**config.mk**
```make
export PLATFORM = ihp-sg13g2
export DESIGN_NAME = mult_share_arbiter
export DESIGN_NICKNAME = d
export VERILOG_FILES = /design/src/rtl/mult_share_arbiter.sv
export SDC_FILE = /design/constraint.sdc
export NUM_CORES = 1
export LEC_CHECK = 0
export CORE_MARGIN = 35
export CORE_UTILIZATION = 41
export CTS_CLUSTER_DIAMETER = 200
export DETAILED_ROUTE_END_ITERATION = 6
export DONT_BUFFER_PORTS = 1
export MAX_ROUTING_LAYER = Metal4
export PLACE_DENSITY = 0.59
export REMOVE_ABC_BUFFERS = 1
export SYNTH_ARGS = -nofsm -noshare
export SYNTH_HDL_FRONTEND = slang
export SYNTH_SLANG_ARGS = --single-unit
```
**constraint.sdc**
```tcl
create_clock -name clk -period 1.4 [get_ports clk]
set_input_delay 0.28 -clock clk [delete_from_list [all_inputs] [get_ports clk]]
set_output_delay 0.28 -clock clk [all_outputs]
set_load 0.05 [all_outputs]
```
**src/rtl/mult_share_arbiter.sv**
```systemverilog
// Round-robin arbiter/sequencer that shares one sequential signed
// multiplier among NREQ requesters.  The winner's operands are latched at
// grant, the multiplier gets a one-cycle start, and the product is returned
// to the winner with a one-cycle done pulse.
module mult_share_arbiter #(
  parameter int unsigned NB   = 32,
  parameter int unsigned NREQ = 4,
  parameter int unsigned TMO  = NB + 4
) (
  input  logic                   clk,
  input  logic                   rst,
  input  logic [NREQ-1:0]        req,
  input  logic [NREQ*NB-1:0]     req_a,
  input  logic [NREQ*NB-1:0]     req_b,
  output logic [NREQ-1:0]        gnt,
  output logic [NREQ-1:0]        done,
  output logic [2*NB-1:0]        result,
  output logic                   busy,
  output logic                   err,
  output logic                   mul_start,
  output logic [NB-1:0]          mul_a,
  output logic [NB-1:0]          mul_b,
  input  logic [2*NB-1:0]        mul_product,
  input  logic                   mul_ready
);

  localparam int unsigned PW = $clog2(NREQ);
  localparam int unsigned TW = $clog2(TMO + 1);

  typedef enum logic [1:0] {
    S_IDLE,
    S_START,
    S_WAIT,
    S_DONE
  } state_t;

  state_t          state, state_nxt;
  logic [PW-1:0]   ptr;
  logic [PW-1:0]   cand;
  logic [PW-1:0]   win_idx;
  logic            win_found;
  logic [NREQ-1:0] win_oh;
  logic [TW-1:0]   tmo_cnt;
  logic            tmo_hit;

  assign busy    = (state != S_IDLE);
  assign tmo_hit = (tmo_cnt == TW'(TMO - 1));

  // Round-robin pick: first set request scanning upward from ptr+1 with wrap.
  always_comb begin
    win_found = 1'b0;
    win_idx   = '0;
    cand      = '0;
    for (int unsigned k = 1; k <= NREQ; k++) begin
      cand = PW'((32'(ptr) + k) % NREQ);
      if (!win_found && req[cand]) begin
        win_found = 1'b1;
        win_idx   = cand;
      end
    end
  end

  // One-hot form of the winner index.
  always_comb begin
    win_oh          = '0;
    win_oh[win_idx] = 1'b1;
  end

  // State register.
  always_ff @(posedge clk) begin
    if (rst) state <= S_IDLE;
    else     state <= state_nxt;
  end

  // Next-state logic; ready is deliberately not looked at in START since it
  // may still be high from the previous product.
  always_comb begin
    state_nxt = state;
    unique case (state)
      S_IDLE:  if (win_found) state_nxt = S_START;
      S_START: state_nxt = S_WAIT;
      S_WAIT:  if (mul_ready || tmo_hit) state_nxt = S_DONE;
      S_DONE:  state_nxt = S_IDLE;
      default: state_nxt = S_IDLE;
    endcase
  end

  // Grant, operand latch, start pulse, timeout counter and result capture.
  always_ff @(posedge clk) begin
    if (rst) begin
      gnt       <= '0;
      done      <= '0;
      result    <= '0;
      err       <= 1'b0;
      mul_start <= 1'b0;
      mul_a     <= '0;
      mul_b     <= '0;
      ptr       <= PW'(NREQ - 1);
      tmo_cnt   <= '0;
    end else begin
      unique case (state)
        S_IDLE: begin
          if (win_found) begin
            gnt       <= win_oh;
            mul_a     <= req_a[32'(win_idx)*NB +: NB];
            mul_b     <= req_b[32'(win_idx)*NB +: NB];
            mul_start <= 1'b1;
            ptr       <= win_idx;
          end
        end
        S_START: begin
          mul_start <= 1'b0;
          tmo_cnt   <= '0;
        end
        S_WAIT: begin
          if (mul_ready) begin
            result <= mul_product;
            done   <= gnt;
          end else if (tmo_hit) begin
            err    <= 1'b1;
            result <= '0;
            done   <= gnt;
          end else begin
            tmo_cnt <= tmo_cnt + 1'b1;
          end
        end
        S_DONE: begin
          gnt  <= '0;
          done <= '0;
        end
        default: ;
      endcase
    end
  end

endmodule
```
**ihp-sg13g2_excerpts/config.mk**
```make
# From ihp-sg13g2/config.mk (excerpt)
# A value set with ?= is a default, which the design's own settings replace.
export DONT_USE_CELLS += \
sg13g2_lgcp_1 \
sg13g2_sighold \
sg13g2_slgcp_1 \
sg13g2_dfrbp_2
export IO_PLACER_V ?= Metal2
export IO_PLACER_H ?= Metal3
export CORE_MARGIN ?= 17.5
export PLACE_DENSITY ?= 0.65
export MIN_ROUTING_LAYER    ?= Metal2
export MAX_ROUTING_LAYER    ?= Metal5
```
**ihp-sg13g2_excerpts/tech.lef**
```lef
# From ihp-sg13g2/lef/sg13g2_tech.lef (excerpt)
LAYER Metal2
  TYPE ROUTING ;
  DIRECTION VERTICAL ;
  PITCH 0.48 ;
  WIDTH 0.20 ;
END Metal2
LAYER Metal3
  TYPE ROUTING ;
  DIRECTION HORIZONTAL ;
  PITCH 0.42 ;
  WIDTH 0.20 ;
END Metal3
LAYER Metal4
  TYPE ROUTING ;
  DIRECTION VERTICAL ;
  PITCH 0.48 ;
  WIDTH 0.20 ;
END Metal4
LAYER Metal5
  TYPE ROUTING ;
  DIRECTION HORIZONTAL ;
  PITCH 0.42 ;
  WIDTH 0.20 ;
END Metal5
# From ihp-sg13g2/lef/sg13g2_stdcell.lef (excerpt)
SITE CoreSite
  CLASS CORE ;
  SIZE 0.48 BY 3.78 ;
END CoreSite
```
**ihp-sg13g2_excerpts/setRC.tcl**
```tcl
# From ihp-sg13g2/setRC.tcl (excerpt)
# kohm/um and pF/um, for estimates until the routed wires are extracted.
set_layer_rc -layer Metal2 -resistance 2.53519E-03 -capacitance 1.69121E-04
set_layer_rc -layer Metal3 -resistance 1.54329E-03 -capacitance 1.82832E-04
set_layer_rc -layer Metal4 -resistance 6.31424E-04 -capacitance 1.66454E-04
set_layer_rc -layer Metal5 -resistance 6.84051E-04 -capacitance 8.57431E-05
set_wire_rc -signal -resistance 2.07259E-03 -capacitance 1.73072E-04
set_wire_rc -clock -resistance 2.48603E-03 -capacitance 1.44812E-04
```
**ihp-sg13g2_excerpts/cells.lib**
```liberty
/* Parts of the Liberty data used for synthesis and timing (excerpt, values as in the source).
   Cells: for some kinds of gate, the type with the most total area after synthesis of the first
   run. It also covers part of the worst setup path after synthesis of the first run. Delay tables
   are given for some arcs of that path. Of an arc's conditions, only those that set its delay on
   the path are kept. The other tables are samples, cut to their first index points. Everything else
   is left out. */
/* ihp-sg13g2/lib/sg13g2_stdcell_typ_1p20V_25C.lib */
library (sg13g2_stdcell_typ_1p20V_25C) {
  delay_model : table_lookup;
  capacitive_load_unit (1,pf);
  leakage_power_unit : "1pW";
  time_unit : "1ns";
  voltage_unit : "1V";
  input_threshold_pct_fall : 50;
  input_threshold_pct_rise : 50;
  nom_temperature : 25;
  nom_voltage : 1.2;
  output_threshold_pct_fall : 50;
  output_threshold_pct_rise : 50;
  slew_lower_threshold_pct_fall : 20;
  slew_lower_threshold_pct_rise : 20;
  slew_upper_threshold_pct_fall : 80;
  slew_upper_threshold_pct_rise : 80;
  operating_conditions (sg13g2_stdcell_typ_1p20V_25C) {
    process : 1;
    temperature : 25;
    voltage : 1.2;
  }
  power_lut_template (POWER_7x7ds1) {
    variable_1 : input_transition_time;
    variable_2 : total_output_net_capacitance;
  }
  lu_table_template (TIMING_DELAY_7x7ds1) {
    variable_1 : input_net_transition;
    variable_2 : total_output_net_capacitance;
  }
  power_lut_template (passive_POWER_7x1ds1) {
    variable_1 : input_transition_time;
  }
  cell (sg13g2_a221oi_1) {
    area : 14.5152;
    cell_leakage_power : 157.856;
    pin (Y) {
      direction : "output";
      function : "!((A1*A2)+(B1*B2)+C1)";
      max_capacitance : 0.3;
      internal_power () {
        related_pin : "C1";
        rise_power (POWER_7x7ds1) {
          index_1 ("0.0186, 0.0966, 0.174");
          index_2 ("0.001, 0.0234, 0.039");
          values ( \
            "0.00379407, 0.00411218, 0.00411324", \
            "0.0036482, 0.00386888, 0.00390409", \
            "0.00378523, 0.00387392, 0.00384351" \
          );
        }
      }
    }
    pin (A1) {
      direction : "input";
      capacitance : 0.00296655;
    }
    pin (A2) {
      direction : "input";
      capacitance : 0.00300247;
    }
    pin (B1) {
      direction : "input";
      capacitance : 0.00292453;
    }
    pin (B2) {
      direction : "input";
      capacitance : 0.00302059;
    }
    pin (C1) {
      direction : "input";
      capacitance : 0.0028559;
    }
  }
  cell (sg13g2_a22oi_1) {
    area : 10.8486;
    pin (Y) {
      direction : "output";
      function : "!((A1*A2)+(B1*B2))";
      max_capacitance : 0.3;
      timing () {
        related_pin : "B1";
        timing_sense : negative_unate;
        timing_type : combinational;
        when : "(A1 * !A2)";
        cell_rise (TIMING_DELAY_7x7ds1) {
          index_1 ("0.0186, 0.0966, 0.174, 0.3294, 0.6408, 1.263, 2.5074");
          index_2 ("0.001, 0.0234, 0.039, 0.0648, 0.108, 0.18, 0.3");
          values ( \
            "0.0570122, 0.189285, 0.279486, 0.428416, 0.677611, 1.09264, 1.78424", \
            "0.0875936, 0.225227, 0.315707, 0.46484, 0.714441, 1.12967, 1.82213", \
            "0.108453, 0.259634, 0.350844, 0.499918, 0.749359, 1.16515, 1.85599", \
            "0.1374, 0.321113, 0.41991, 0.572738, 0.822456, 1.23777, 1.92887", \
            "0.176961, 0.416226, 0.535882, 0.70812, 0.969771, 1.38781, 2.07851", \
            "0.227735, 0.547114, 0.701041, 0.916426, 1.22169, 1.67299, 2.37297", \
            "0.292571, 0.718108, 0.926576, 1.20906, 1.60081, 2.14383, 2.92616" \
          );
        }
      }
    }
    pin (A1) {
      direction : "input";
      capacitance : 0.00310361;
    }
    pin (A2) {
      direction : "input";
      capacitance : 0.00309569;
    }
    pin (B1) {
      direction : "input";
      capacitance : 0.00303787;
    }
    pin (B2) {
      direction : "input";
      capacitance : 0.00301539;
    }
  }
  cell (sg13g2_buf_4) {
    area : 14.5152;
    pin (X) {
      direction : "output";
      function : "A";
      max_capacitance : 1.2;
      timing () {
        related_pin : "A";
        timing_sense : positive_unate;
        timing_type : combinational;
        cell_fall (TIMING_DELAY_7x7ds1) {
          index_1 ("0.0186, 0.0966, 0.174, 0.3294, 0.6408, 1.263, 2.5074");
          index_2 ("0.001, 0.0936, 0.156, 0.2592, 0.432, 0.72, 1.2");
          values ( \
            "0.0624446, 0.126646, 0.162059, 0.219971, 0.3164, 0.47678, 0.744084", \
            "0.0998451, 0.165055, 0.200625, 0.258456, 0.354944, 0.515315, 0.782426", \
            "0.124525, 0.191821, 0.227359, 0.285247, 0.381483, 0.541902, 0.809068", \
            "0.159644, 0.231784, 0.267445, 0.325087, 0.421314, 0.581694, 0.848629", \
            "0.206049, 0.287523, 0.324136, 0.381138, 0.476863, 0.636349, 0.903047", \
            "0.260422, 0.356317, 0.393672, 0.451581, 0.546171, 0.704788, 0.970741", \
            "0.316414, 0.433542, 0.476436, 0.536923, 0.632485, 0.792146, 1.05667" \
          );
        }
      }
    }
    pin (A) {
      direction : "input";
      capacitance : 0.00370215;
    }
  }
  cell (sg13g2_dfrbpq_1) {
    area : 48.9888;
    cell_leakage_power : 510.516;
    pin (Q) {
      direction : "output";
      function : "IQ";
      max_capacitance : 0.3;
    }
    pin (CLK) {
      direction : "input";
      capacitance : 0.00276968;
      internal_power () {
        rise_power (passive_POWER_7x1ds1) {
          index_1 ("0.0186, 0.0966");
          values ( \
            "0.0110468, 0.0106605" \
          );
        }
      }
    }
    pin (D) {
      direction : "input";
      capacitance : 0.00141962;
    }
    pin (RESET_B) {
      direction : "input";
      capacitance : 0.00508666;
    }
    ff (IQ,IQN) {
      clear : "RESET_B'";
      clocked_on : "CLK";
      next_state : "D";
    }
  }
  cell (sg13g2_mux2_1) {
    area : 18.144;
    cell_leakage_power : 246.339;
    pin (X) {
      direction : "output";
      function : "(!S*A0)+(S*A1)";
      max_capacitance : 0.3;
    }
    pin (A0) {
      direction : "input";
      capacitance : 0.00278055;
    }
    pin (A1) {
      direction : "input";
      capacitance : 0.00288461;
    }
    pin (S) {
      direction : "input";
      capacitance : 0.00505031;
    }
  }
  cell (sg13g2_nand2_2) {
    area : 10.8864;
    pin (Y) {
      direction : "output";
      function : "!(A*B)";
      max_capacitance : 0.6;
      timing () {
        related_pin : "B";
        timing_sense : negative_unate;
        timing_type : combinational;
        cell_fall (TIMING_DELAY_7x7ds1) {
          index_1 ("0.0186, 0.0966, 0.174, 0.3294, 0.6408, 1.263, 2.5074");
          index_2 ("0.001, 0.0468, 0.078, 0.1296, 0.216, 0.36, 0.6");
          values ( \
            "0.0335398, 0.133185, 0.199677, 0.309473, 0.493418, 0.799786, 1.31017", \
            "0.0573555, 0.170153, 0.237361, 0.347459, 0.53152, 0.838136, 1.34871", \
            "0.0707263, 0.201703, 0.271956, 0.383336, 0.567648, 0.874229, 1.38559", \
            "0.0874377, 0.253501, 0.332187, 0.450887, 0.638709, 0.946017, 1.45676", \
            "0.109149, 0.33448, 0.431088, 0.567201, 0.771483, 1.08904, 1.60204", \
            "0.141235, 0.454795, 0.580609, 0.752435, 0.993675, 1.34648, 1.8855", \
            "0.190172, 0.620193, 0.797667, 1.02807, 1.33693, 1.76615, 2.37824" \
          );
        }
      }
    }
    pin (A) {
      direction : "input";
      capacitance : 0.00559162;
    }
    pin (B) {
      direction : "input";
      capacitance : 0.00571313;
    }
  }
}
```
## Word level (Yosys, flattened, before mapping)

Cells that the tools add are included.

- Logic and storage cells: 89
- Output and inout port bits: 139
- Bits in registers: 148
- Bits of input ports: 327

- Mux-type cells: 33
- Order comparisons: 6
- Equal/unequal tests: 9
- Bitwise gates (word level): 1
- $add $sub $neg: 5
- Reductions and logical operators: 23
- Shifts and indexed selects: 2

Operator list:

| operator | number |
|---|---|
| 128-bit by 8-bit indexed part select with 32-bit output | 2 |
| 64-bit two-way mux | 2 |
| 4-bit one-hot mux with 2 select lines | 2 |
| 2-bit by 3-bit < comparator with 1-bit output, second input constant | 5 |
| 2-bit two-way mux | 6 |
| 4-bit two-way mux | 3 |
| 6-bit two-way mux | 2 |
| 6-bit one-hot mux with 2 select lines | 1 |
| 2-bit AND reduction | 6 |
| 2-bit nonzero test | 6 |
| 1-bit two-way mux | 10 |
| 1-bit binary-select mux with 2-bit select | 4 |
| 2-bit inequality test, second input constant | 4 |
| 2-bit one-hot mux with 4 select lines | 1 |
| 6-bit by 1-bit adder with 6-bit output, second input constant | 1 |
| 6-bit == test, second input constant | 1 |
| 3-bit AND reduction | 2 |
| 2-bit by 1-bit adder with 2-bit output, second input constant | 2 |
| 2-bit adder, second input constant | 2 |
| 2-bit == test, second input constant | 2 |
| 1-bit logical AND | 4 |
| 1-bit zero test | 3 |
| 3-bit inequality test, second input constant | 1 |
| 1-bit demux with 2-bit select | 1 |
| other kinds (6) | 6 |

## Longest topological paths before layout

Gate-level depths: netlist of the first run.

- Depth after elaboration: 19
- Gate-level depth with buffers: 10
- Depth with buffers taken out: 6

## Worst setup path before layout of the first run

OpenSTA, ideal clock, no wires.

- Path kind: input to register
- Start point: in req[1]
- End point: reg mul_a[10]
- Stages: 10
- Path buffers: 4
- Setup time: 0.138 ns
- Setup slack: 0.125 ns
- Data arrival time: 1.138 ns
- Path through: buf_8 -> mux2_1 -> a22oi_1 -> o21ai_1 -> buf_4 -> buf_16 -> buf_16 -> mux2_1 -> nand2_2 -> a221oi_1

- Cells in the longest elaborated chain, start to end: 13
- Elaborated cells on any way between the ends: 24
- Classes of those cells: shift (1); mux (16); reduce/logical (7)

RTL lines:

| element | line | source |
|---|---|---|
| from (decl) | 12 | `input logic [NREQ-1:0] req,` |
| 1-bit binary-select mux with 2-bit select | 56 | `if (!win_found && req[cand]) begin` |
| 1-bit two-way mux (implied by the code) | 56 |  |
| 1-bit two-way mux | 56 |  |
| 1-bit zero test | 56 |  |
| 1-bit logical AND | 56 |  |
| 1-bit two-way mux | 56 |  |
| 1-bit zero test | 56 |  |
| 1-bit logical AND | 56 |  |
| 1-bit two-way mux | 56 |  |
| 1-bit zero test | 56 |  |
| 1-bit logical AND | 56 |  |
| 2-bit two-way mux / 1-bit two-way mux (equally long branches) | 56 |  |
| 128-bit by 8-bit indexed part select with 32-bit output / 2-bit AND reduction (equally long branches) | - |  |
| to (signal assigned) | 105 | `mul_a <= req_a[32'(win_idx)*NB +: NB];` |
| to (decl) | 21 | `output logic [NB-1:0] mul_a,` |

Several ways; a longest one is shown, not always the timed one. The select of a mux whose other input is x is not followed.
A chain may end at the register's enable or synchronous reset.

## Worst setup path in the final report of the first run

- Start point: reg ptr[1]
- End point: reg mul_b[26]

- Cells in the longest elaborated chain, start to end: 14
- Elaborated cells on any way between the ends: 28
- Classes of those cells: add/sub (4); shift (1); mux (16); reduce/logical (7)

RTL lines:

| element | line | source |
|---|---|---|
| from (decl) | 38 | `logic [PW-1:0] ptr;` |
| from (signal assigned) | 98 | `ptr <= PW'(NREQ - 1);` |
| from (signal assigned) | 108 | `ptr <= win_idx;` |
| 2-bit by 1-bit adder with 2-bit output | 55 | `cand = PW'((32'(ptr) + k) % NREQ);` |
| 1-bit binary-select mux with 2-bit select | 56 |  |
| 1-bit two-way mux (implied by the code) | 56 |  |
| 1-bit two-way mux | 56 |  |
| 1-bit zero test | 56 |  |
| 1-bit logical AND | 56 |  |
| 1-bit two-way mux | 56 |  |
| 1-bit zero test | 56 |  |
| 1-bit logical AND | 56 |  |
| 1-bit two-way mux | 56 |  |
| 1-bit zero test | 56 |  |
| 1-bit logical AND | 56 |  |
| 2-bit two-way mux / 1-bit two-way mux (equally long branches) | 56 |  |
| 128-bit by 8-bit indexed part select with 32-bit output / 2-bit AND reduction (equally long branches) | - |  |
| to (signal assigned) | 106 | `mul_b <= req_b[32'(win_idx)*NB +: NB];` |
| to (decl) | 22 | `output logic [NB-1:0] mul_b,` |

Several ways; a longest one is shown, not always the timed one. The select of a mux whose other input is x is not followed.

## Cells and area after synthesis of the first run, for the excerpt's cell types

Instances and area:

| library cell | number | total area (sq um) |
|---|---|---|
| dfrbpq_1 | 148 | 7250.3 |
| a221oi_1 | 129 | 1872.5 |
| mux2_1 | 62 | 1124.9 |
| a22oi_1 | 71 | 770.3 |
| nand2_2 | 39 | 424.6 |
| buf_4 | 13 | 188.7 |
| types not in the excerpt (29) | 327 | 3124.4 |
| all cells | 789 | 14755.6 |

## Slew, load and delay along the worst setup path after synthesis of the first run

OpenSTA, ideal clock, no wires.

- Path kind: input to register
- Arrival at the input port: 0.2800 ns

Arcs:

| library cell | pins | edges | input transition (ns) | fanout | load (pF) | cell delay (ns) | arrival at the output (ns) |
|---|---|---|---|---|---|---|---|
| buf_8 | A to X | fall to fall | 0.0000 | 7 | 0.0177 | 0.0600 | 0.3400 |
| mux2_1 | A0 to X | fall to fall | 0.0216 | 1 | 0.0029 | 0.1047 | 0.4448 |
| a22oi_1 | B1 to Y | fall to rise | 0.0348 | 1 | 0.0033 | 0.0771 | 0.5219 |
| o21ai_1 | B1 to Y | rise to fall | 0.0702 | 1 | 0.0036 | 0.0565 | 0.5783 |
| buf_4 | A to X | fall to fall | 0.0426 | 3 | 0.0336 | 0.0967 | 0.6750 |
| buf_16 | A to X | fall to fall | 0.0407 | 10 | 0.0946 | 0.0904 | 0.7654 |
| buf_16 | A to X | fall to fall | 0.0341 | 10 | 0.0500 | 0.0792 | 0.8446 |
| mux2_1 | S to X | fall to rise | 0.0258 | 1 | 0.0060 | 0.1339 | 0.9785 |
| nand2_2 | B to Y | rise to fall | 0.0420 | 1 | 0.0030 | 0.0451 | 1.0236 |
| a221oi_1 | B2 to Y | fall to rise | 0.0264 | 1 | 0.0014 | 0.1139 | 1.1375 |

- Data arrival time: 1.1375 ns
- Required time: 1.2621 ns
- Setup slack: 0.1246 ns

==> metrics.cfg, run 1 <==
[place]
hpwlAfterDp_um=40600
port-buffer-count=0
gp_congestion=0.861

[clock_network]
path_clk_slew_ns=0.03
clock-sinks=148
clk_latency_ns=0.38
cts_root_buffer=buf_8
clock_path_buffers=3
cts_tree=built
cts-htree-levels=5
cts_made_buffers=49

[min_path]
min_delay_worst_endpoint=mul_a[5]
worstHoldStart=rst
hold_depth=1
hp-class=in -> reg

[global_routing]
antenna_found_initial=0
top_usage_layer=Metal2
grt_util_metal3_pct=17.0
grt.metal2_usage_pct=19.2
grt_remaining_overflow=0
grt_max_degree=147
metal4_usage_pct=0.268
grt_pass1_wl_um=66100
first_global_vias=7175
grt_use_total_pct=12.5

[worst_setup_path]
rr_worst_depth=9
crit_type=reg -> reg
crit_buf_inv=3
worstPathCellList=mux2_1 > a22oi_1 > o21ai_1 > buf_8 > buf_8 > buf_1 > mux2_1 > nand2_2 > a221oi_1
max_stage_delay_ns=0.21
timing.rr.end=mul_b[26]
critical_path.startpoint_type=flip-flop
cp_max_fo=8
cp_slowest_cell=dfrbpq_2
required_ns=1.62
cp.arrival_ns=1.58
rrSetupSlack_ns=0.03
crit_family=multiplexers
cp-startpoint=ptr[1]
r2r-start=ptr[1]
end_kind=flip-flop

[power]
switching_share_pct=24.8
p_int_mw=10.8
p_seq_share_pct=51.0
netSwitchingPower_mw=3.56
peakVddDrop_mv=12.1
p_per_area_nw_per_um2=780
design_power_total_mw=14.4
clockPowerShare_pct=34.4
p_leak_nw=1170
combPwrFrac_pct=14.7

[logic_synthesis]
ys_types=35
ys.warnings.count=1
ys_seq_area_share_pct=49.1
synthCells=789
synthesis.area_um2=14800
yosys.area.top_type=dfrbpq_1
synth_top_area_share_pct=49.1
synth_ff_type=dfrbpq_1
synth.area.top_cells=dfrbpq_1 (49%), a221oi_1 (13%), mux2_1 (7.6%)
synth_seq_cells=148
syn_area_per_cell_um2=18.7

[sta]
drv_fanout=1
period_minus_slack_ns=1.37
slew_headroom_pct=87.2
hold_slack_ns=-0.00586
tightest_slew_ns=0.321
maxSlewViolCount=0
period_share_pct=97.7
finalSetupViolCount=0
fmax_ghz=0.731
hold_viol=6
rsz0062_at_grt=yes
finClkSkew_ns=0.0175

[floorplan]
die_y_um=260
pin_count=466
tap_cells=0
fp.dieW_um=260
start_util_pct=42.0
rows=49
dieArea_um2=67500
coreArea_um2=35100

[cells_and_area]
area_growth_pct=24.8
num_antenna_cells=0
fin_nets=1411
drive_gt1_share_pct=15.4

[route]
dr.pass1.iters=5
ant_nets=0
wl_per_cell_um=45.1
routed_wirelength_um=49300
num_vias=7055
drc=0
vias_per_cell=6.45
drt_iter0_drc=537

[status]
violations=hold timing, fanout limit
status=complete, but fails checks

[flow_run]
cap_violations=0

sequential cells by signal (all words and copies together) (netlist names):
name / count
mul_start: 1
done: 4
err: 1
result: 64
state: 2
gnt: 4
ptr: 2
mul_a: 32
tmo_cnt: 6
mul_b: 32
worst max path at each step:
stage | to | slack (ns) | cells past startpoint
floorplan | mul_b[0] | -2.25 | 6
global placement | mul_b[16] | -0.02 | 7
detailed placement | mul_b[16] | -0.03 | 7
CTS | mul_b[11] | 0.03 | 9
global route | gnt[2] | -0.06 | 12
finish | mul_b[26] | 0.03 | 9
cell usage after synthesis (2+ instances only):
| master | count |
|---|---|
| nor3_1 | 5 |
| mux2_2 | 5 |
| buf_16 | 7 |
| inv_1 | 71 |
| a21oi_1 | 19 |
| nand2_2 | 39 |
| dfrbpq_1 | 148 |
| nor2_1 | 74 |
| or2_1 | 3 |
| buf_1 | 28 |
| buf_2 | 11 |
| mux2_1 | 62 |
| a22oi_1 | 71 |
| buf_8 | 22 |
| a221oi_1 | 129 |
| buf_4 | 13 |
| nor4_1 | 2 |
| and2_1 | 3 |
| nand3_1 | 9 |
| nand2_1 | 40 |
| nand2b_1 | 6 |
| nor2b_1 | 5 |
| o21ai_1 | 5 |
logic make-up (layout without fill, tap and decap cells):
group	count (synthesis)	in the layout	share of synthesized area [%]
mux	67	67	8.30
compound gates	225	225	19.5
buf+inv	154	312	11.8
xor+xnor	2	2	0.197
other cells	1	148	0.0492
simple gates	192	192	11.1
flops	148	148	49.1
layout make-up:
class	count	area, µm²
inverters	72	394
multi-input cells	486	5780
repair buffers	179	2360
clock inverters	12	65.3
flip-flops and latches	148	7250
clock buffers	49	1500
fillers	1932	16700
tie cells	148	1070
power by group through the flow:
| stage | clock network (mW) | registers [mW] | logic, mW |
|---|---|---|---|
| floorplan | 0 | 7.18 | 1.45 |
| global placement | 0 | 7.39 | 1.90 |
| detailed placement | 0 | 7.40 | 1.92 |
| CTS | 5.01 | 7.35 | 1.95 |
| global route | 5.23 | 7.38 | 2.30 |
| finish | 4.94 | 7.33 | 2.11 |
repair_timing:
item | CTS | global route
hold endpoints to repair | 11 | 34
setup endpoints to repair | 18 | 89
setup buffers | 6 | 3
gates cloned | 0 | 0
pin swaps | 1 | 20
hold buffers | 11 | 34
resized for setup | 4 | 22
placed cells by master, fill, tap and decap left out, types with 27 or more instances in the layout:
cell type	count
a22oi_1	71
buf_8	64
nand2_2	40
nand2_1	39
tiehi	148
dlygate4sd3_1	45
a221oi_1	129
inv_1	83
mux2_1	61
nor2_1	74
buf_2	27
dfrbpq_1	147
buf_1	67
per-layer routing:
layer | part of all wire (%) | vias up | routed length, µm
Metal5 | 0 | - | 0
Metal4 | 3.1 | 0 | 1550
Metal3 | 52 | 181 | 25600
Metal2 | 45 | 3384 | 22200
Metal1 | - | 3490 | -
through the flow:
step / instances / TNS (ns) / setup WS (ns) / util, % / instance area (µm²)
2_1_floorplan: 854 / -212.55 / -2.25 / - / 14500
3_3_place_gp: 980 / -0.0254 / -0.0156 / 45.3 / 15900
3_5_place_dp: 980 / -0.185 / -0.0275 / 45.3 / 15900
4_1_cts: 1058 / 0 / 0.0293 / 50.4 / 17700
5_1_grt: 1094 / -1.11 / -0.0588 / 52.5 / 18400
6_report: 1094 / 0 / 0.0320 / 52.5 / 18400
(Power assumes the default switching activity.)
==> run 2, diff against run 1 <==
Settings changed: PLACE_DENSITY 0.59 to not set, PLACE_DENSITY_LB_ADDON set to 0.12.
==> run 2 against run 1 <==
The run ends with hold timing, fanout limit, setup timing unresolved. Sequential power about the same. Clock power is 0.8% lower. Clock skew grew 0.00085 ns. Non-clock buffer count is 4 higher. Setup slack worse by 0.12 ns. Combinational power up 10%. Highest routed layer unchanged.
==> metrics.cfg, run 2 (same netlist as run 1, synthesis figures left out) <==
[status]
status=complete, but fails checks  ; unchanged
violations=hold timing, fanout limit, setup timing  ; was hold timing, fanout limit

[route]
wl_per_cell_um=45.2  ; was 45.1 µm
vias_per_cell=6.64  ; was 6.45
ant_nets=0  ; unchanged
drc=0  ; unchanged
routed_wirelength_um=49700  ; was 49,300 µm
num_vias=7290  ; was 7,055
dr.pass1.iters=5  ; unchanged
drt_iter0_drc=613  ; was 537

[worst_setup_path]
cp_slowest_cell=dfrbpq_2  ; unchanged
crit_type=reg -> reg  ; unchanged
required_ns=1.61  ; was 1.62 ns
cp.arrival_ns=1.70  ; was 1.58 ns
endpoint=mul_b[8]  ; was mul_b[26]
timing.rr.end=mul_b[8]  ; was mul_b[26]
crit_top_cell=buf_16
worst-path-stages=11  ; was 9
worstPathCellList=mux2_1 > a22oi_1 > o21ai_1 > buf_8 > buf_16 > buf_16 > buf_16 > buf_16 > mux2_1 > nand2_2 > a221oi_1  ; was mux2_1 > a22oi_1 > o21ai_1 > buf_8 > buf_8 > buf_1 > mux2_1 > nand2_2 > a221oi_1
end_kind=flip-flop  ; unchanged
crit_family=buffers and inverters  ; was multiplexers
rrSetupSlack_ns=-0.09  ; was 0.03 ns
cp-startpoint=ptr[1]  ; unchanged
crit_buf_inv=5  ; was 3
max_stage_delay_ns=0.20  ; was 0.21 ns
r2r-start=ptr[1]  ; unchanged
critical_path.startpoint_type=flip-flop  ; unchanged
rr_worst_depth=11  ; was 9
cp_max_fo=8  ; unchanged

[sta]
setup_ws_ns=-0.0904  ; was 0.0320 ns
finalSetupViolCount=47  ; was 0
hold_slack_ns=-0.00639  ; was -0.00586 ns
period_share_pct=106  ; was 97.7%
drv_fanout=1  ; unchanged
slew_headroom_pct=87.5  ; was 87.2%
tightest_slew_ns=0.314  ; was 0.321 ns
rsz0062_at_grt=yes  ; unchanged
maxSlewViolCount=0  ; unchanged
tns_ns=-1.92  ; was 0 ns
finClkSkew_ns=0.0183  ; was 0.0175 ns
hold_viol=4  ; was 6
period_minus_slack_ns=1.49  ; was 1.37 ns
fmax_ghz=0.671  ; was 0.731 GHz

[clock_network]
cts_made_buffers=49  ; unchanged
clk_latency_ns=0.38  ; about the same
path_clk_slew_ns=0.03  ; about the same
cts_tree=built  ; unchanged
cts_root_buffer=buf_8  ; unchanged
cts-htree-levels=5  ; unchanged
clock_path_buffers=3  ; unchanged
clock-sinks=148  ; unchanged

[power]
design_power_total_mw=14.6  ; was 14.4 mW
p_per_area_nw_per_um2=772  ; was 780 nW/µm²
peakVddDrop_mv=11.2  ; was 12.1 mV
p_leak_nw=1170  ; about the same

[global_routing]
grt_pass1_wl_um=66300  ; was 66,100 µm
grt.metal2_usage_pct=20.5  ; was 19.2%
metal4_usage_pct=0.0436  ; was 0.268%
grt_util_metal3_pct=16.3  ; was 17.0%
top_usage_layer=Metal2  ; unchanged
antenna_found_initial=0  ; unchanged
grt_use_total_pct=12.6  ; was 12.5%
first_global_vias=7240  ; was 7,175
grt_remaining_overflow=0  ; unchanged
grt_max_degree=147  ; unchanged

[cells_and_area]
num_antenna_cells=0  ; unchanged
fin_nets=1415  ; was 1,411
area_growth_pct=27.7  ; was 24.8%
reg_top3=result x64, mul_a x32, mul_b x32  ; unchanged
drive_gt1_share_pct=17.0  ; was 15.4%
layout_commonest_cell=tiehi  ; unchanged
regMostFlops=result  ; unchanged
final.fill_count=1868  ; was 1,932
final_cell_mix=tiehi (148), dfrbpq_1 (147), a221oi_1 (129)  ; unchanged
largest_reg_flops=64  ; unchanged

[floorplan]
tap_cells=0  ; unchanged
fp.dieW_um=260  ; unchanged
dieArea_um2=67500  ; unchanged
coreArea_um2=35100  ; unchanged
pin_count=466  ; unchanged
start_util_pct=42.0  ; unchanged
die_y_um=260  ; unchanged
rows=49  ; unchanged

[place]
dp_slack_ns=-0.0893  ; was -0.0275 ns
port-buffer-count=0  ; unchanged
gp_congestion=0.846  ; was 0.861
hpwlAfterDp_um=40900  ; was 40,600 µm

[min_path]
hp-class=in -> reg  ; unchanged

[flow_run]
cap_violations=0  ; unchanged

## run 2: cell count changes in the layout (fill, tap and decap cells not counted)
cell | previous run | this run
a21oi_1 | 18 | 19
a21oi_2 | 1 | 0
and2_1 | 3 | 2
and2_2 | 0 | 1
buf_16 | 17 | 29
buf_2 | 27 | 26
buf_8 | 64 | 60
dlygate4sd3_1 | 45 | 42
mux2_1 | 61 | 62
mux2_2 | 6 | 5
nand2_1 | 39 | 27
nand2_2 | 40 | 52
## run 2: layout make-up
cell class,count,area (µm²),area share (%)
Sequential cell,148,7250,38.5
Multi-Input combinational cell,486,5810,30.8
Timing Repair Buffer,183,2750,14.6
Clock buffer,49,1500,7.98
Tie cell,148,1070,5.70
Inverter,72,394,2.09
Clock inverter,12,65.3,0.346
## run 2: power by group
group	internal [mW]	switching, mW	total [mW]
clock	3.41	1.49	4.90
sequential	6.32	1.00	7.32
combinational	1.24	1.09	2.33
## run 2: repair_timing
item | 4_1_cts | 5_1_grt
gates resized for setup | 5 | 61
hold buffers | 4 | 38
pin swaps | 6 | 74
hold endpoints to repair | 4 | 38
setup buffers | 6 | 15
setup endpoints to repair | 30 | 68
## run 2: routing by layer
metal   vias to the layer above  part of all wire (%)  wire (µm)
Metal1                     3496                     -          -
Metal4                        0                   2.6       1310
Metal5                        -                     0          0
Metal2                     3549                    48      23900
Metal3                      245                    49      24500
## run 2: how the worst min path moves through the flow
stage | start | to | slack (ns) | cells past startpoint
floorplan | tmo_cnt[4] | tmo_cnt[4] | 0.31 | 2
global placement | tmo_cnt[4] | tmo_cnt[4] | 0.32 | 2
detailed placement | tmo_cnt[4] | tmo_cnt[4] | 0.33 | 2
CTS | mul_product[37] | result[37] | 0.001 | 2
global route | mul_product[47] | result[47] | 0.001 | 2
finish | rst | mul_a[5] | -0.006 | 1
## run 2: stage by stage
step,cells,instance area (µm²),utilization (%)
CTS,1045,17600,50.1
detailed placement,974,15900,45.2
floorplan,854,14500,-
global route,1098,18900,53.7
finish,1098,18900,53.7
global placement,973,15900,45.2
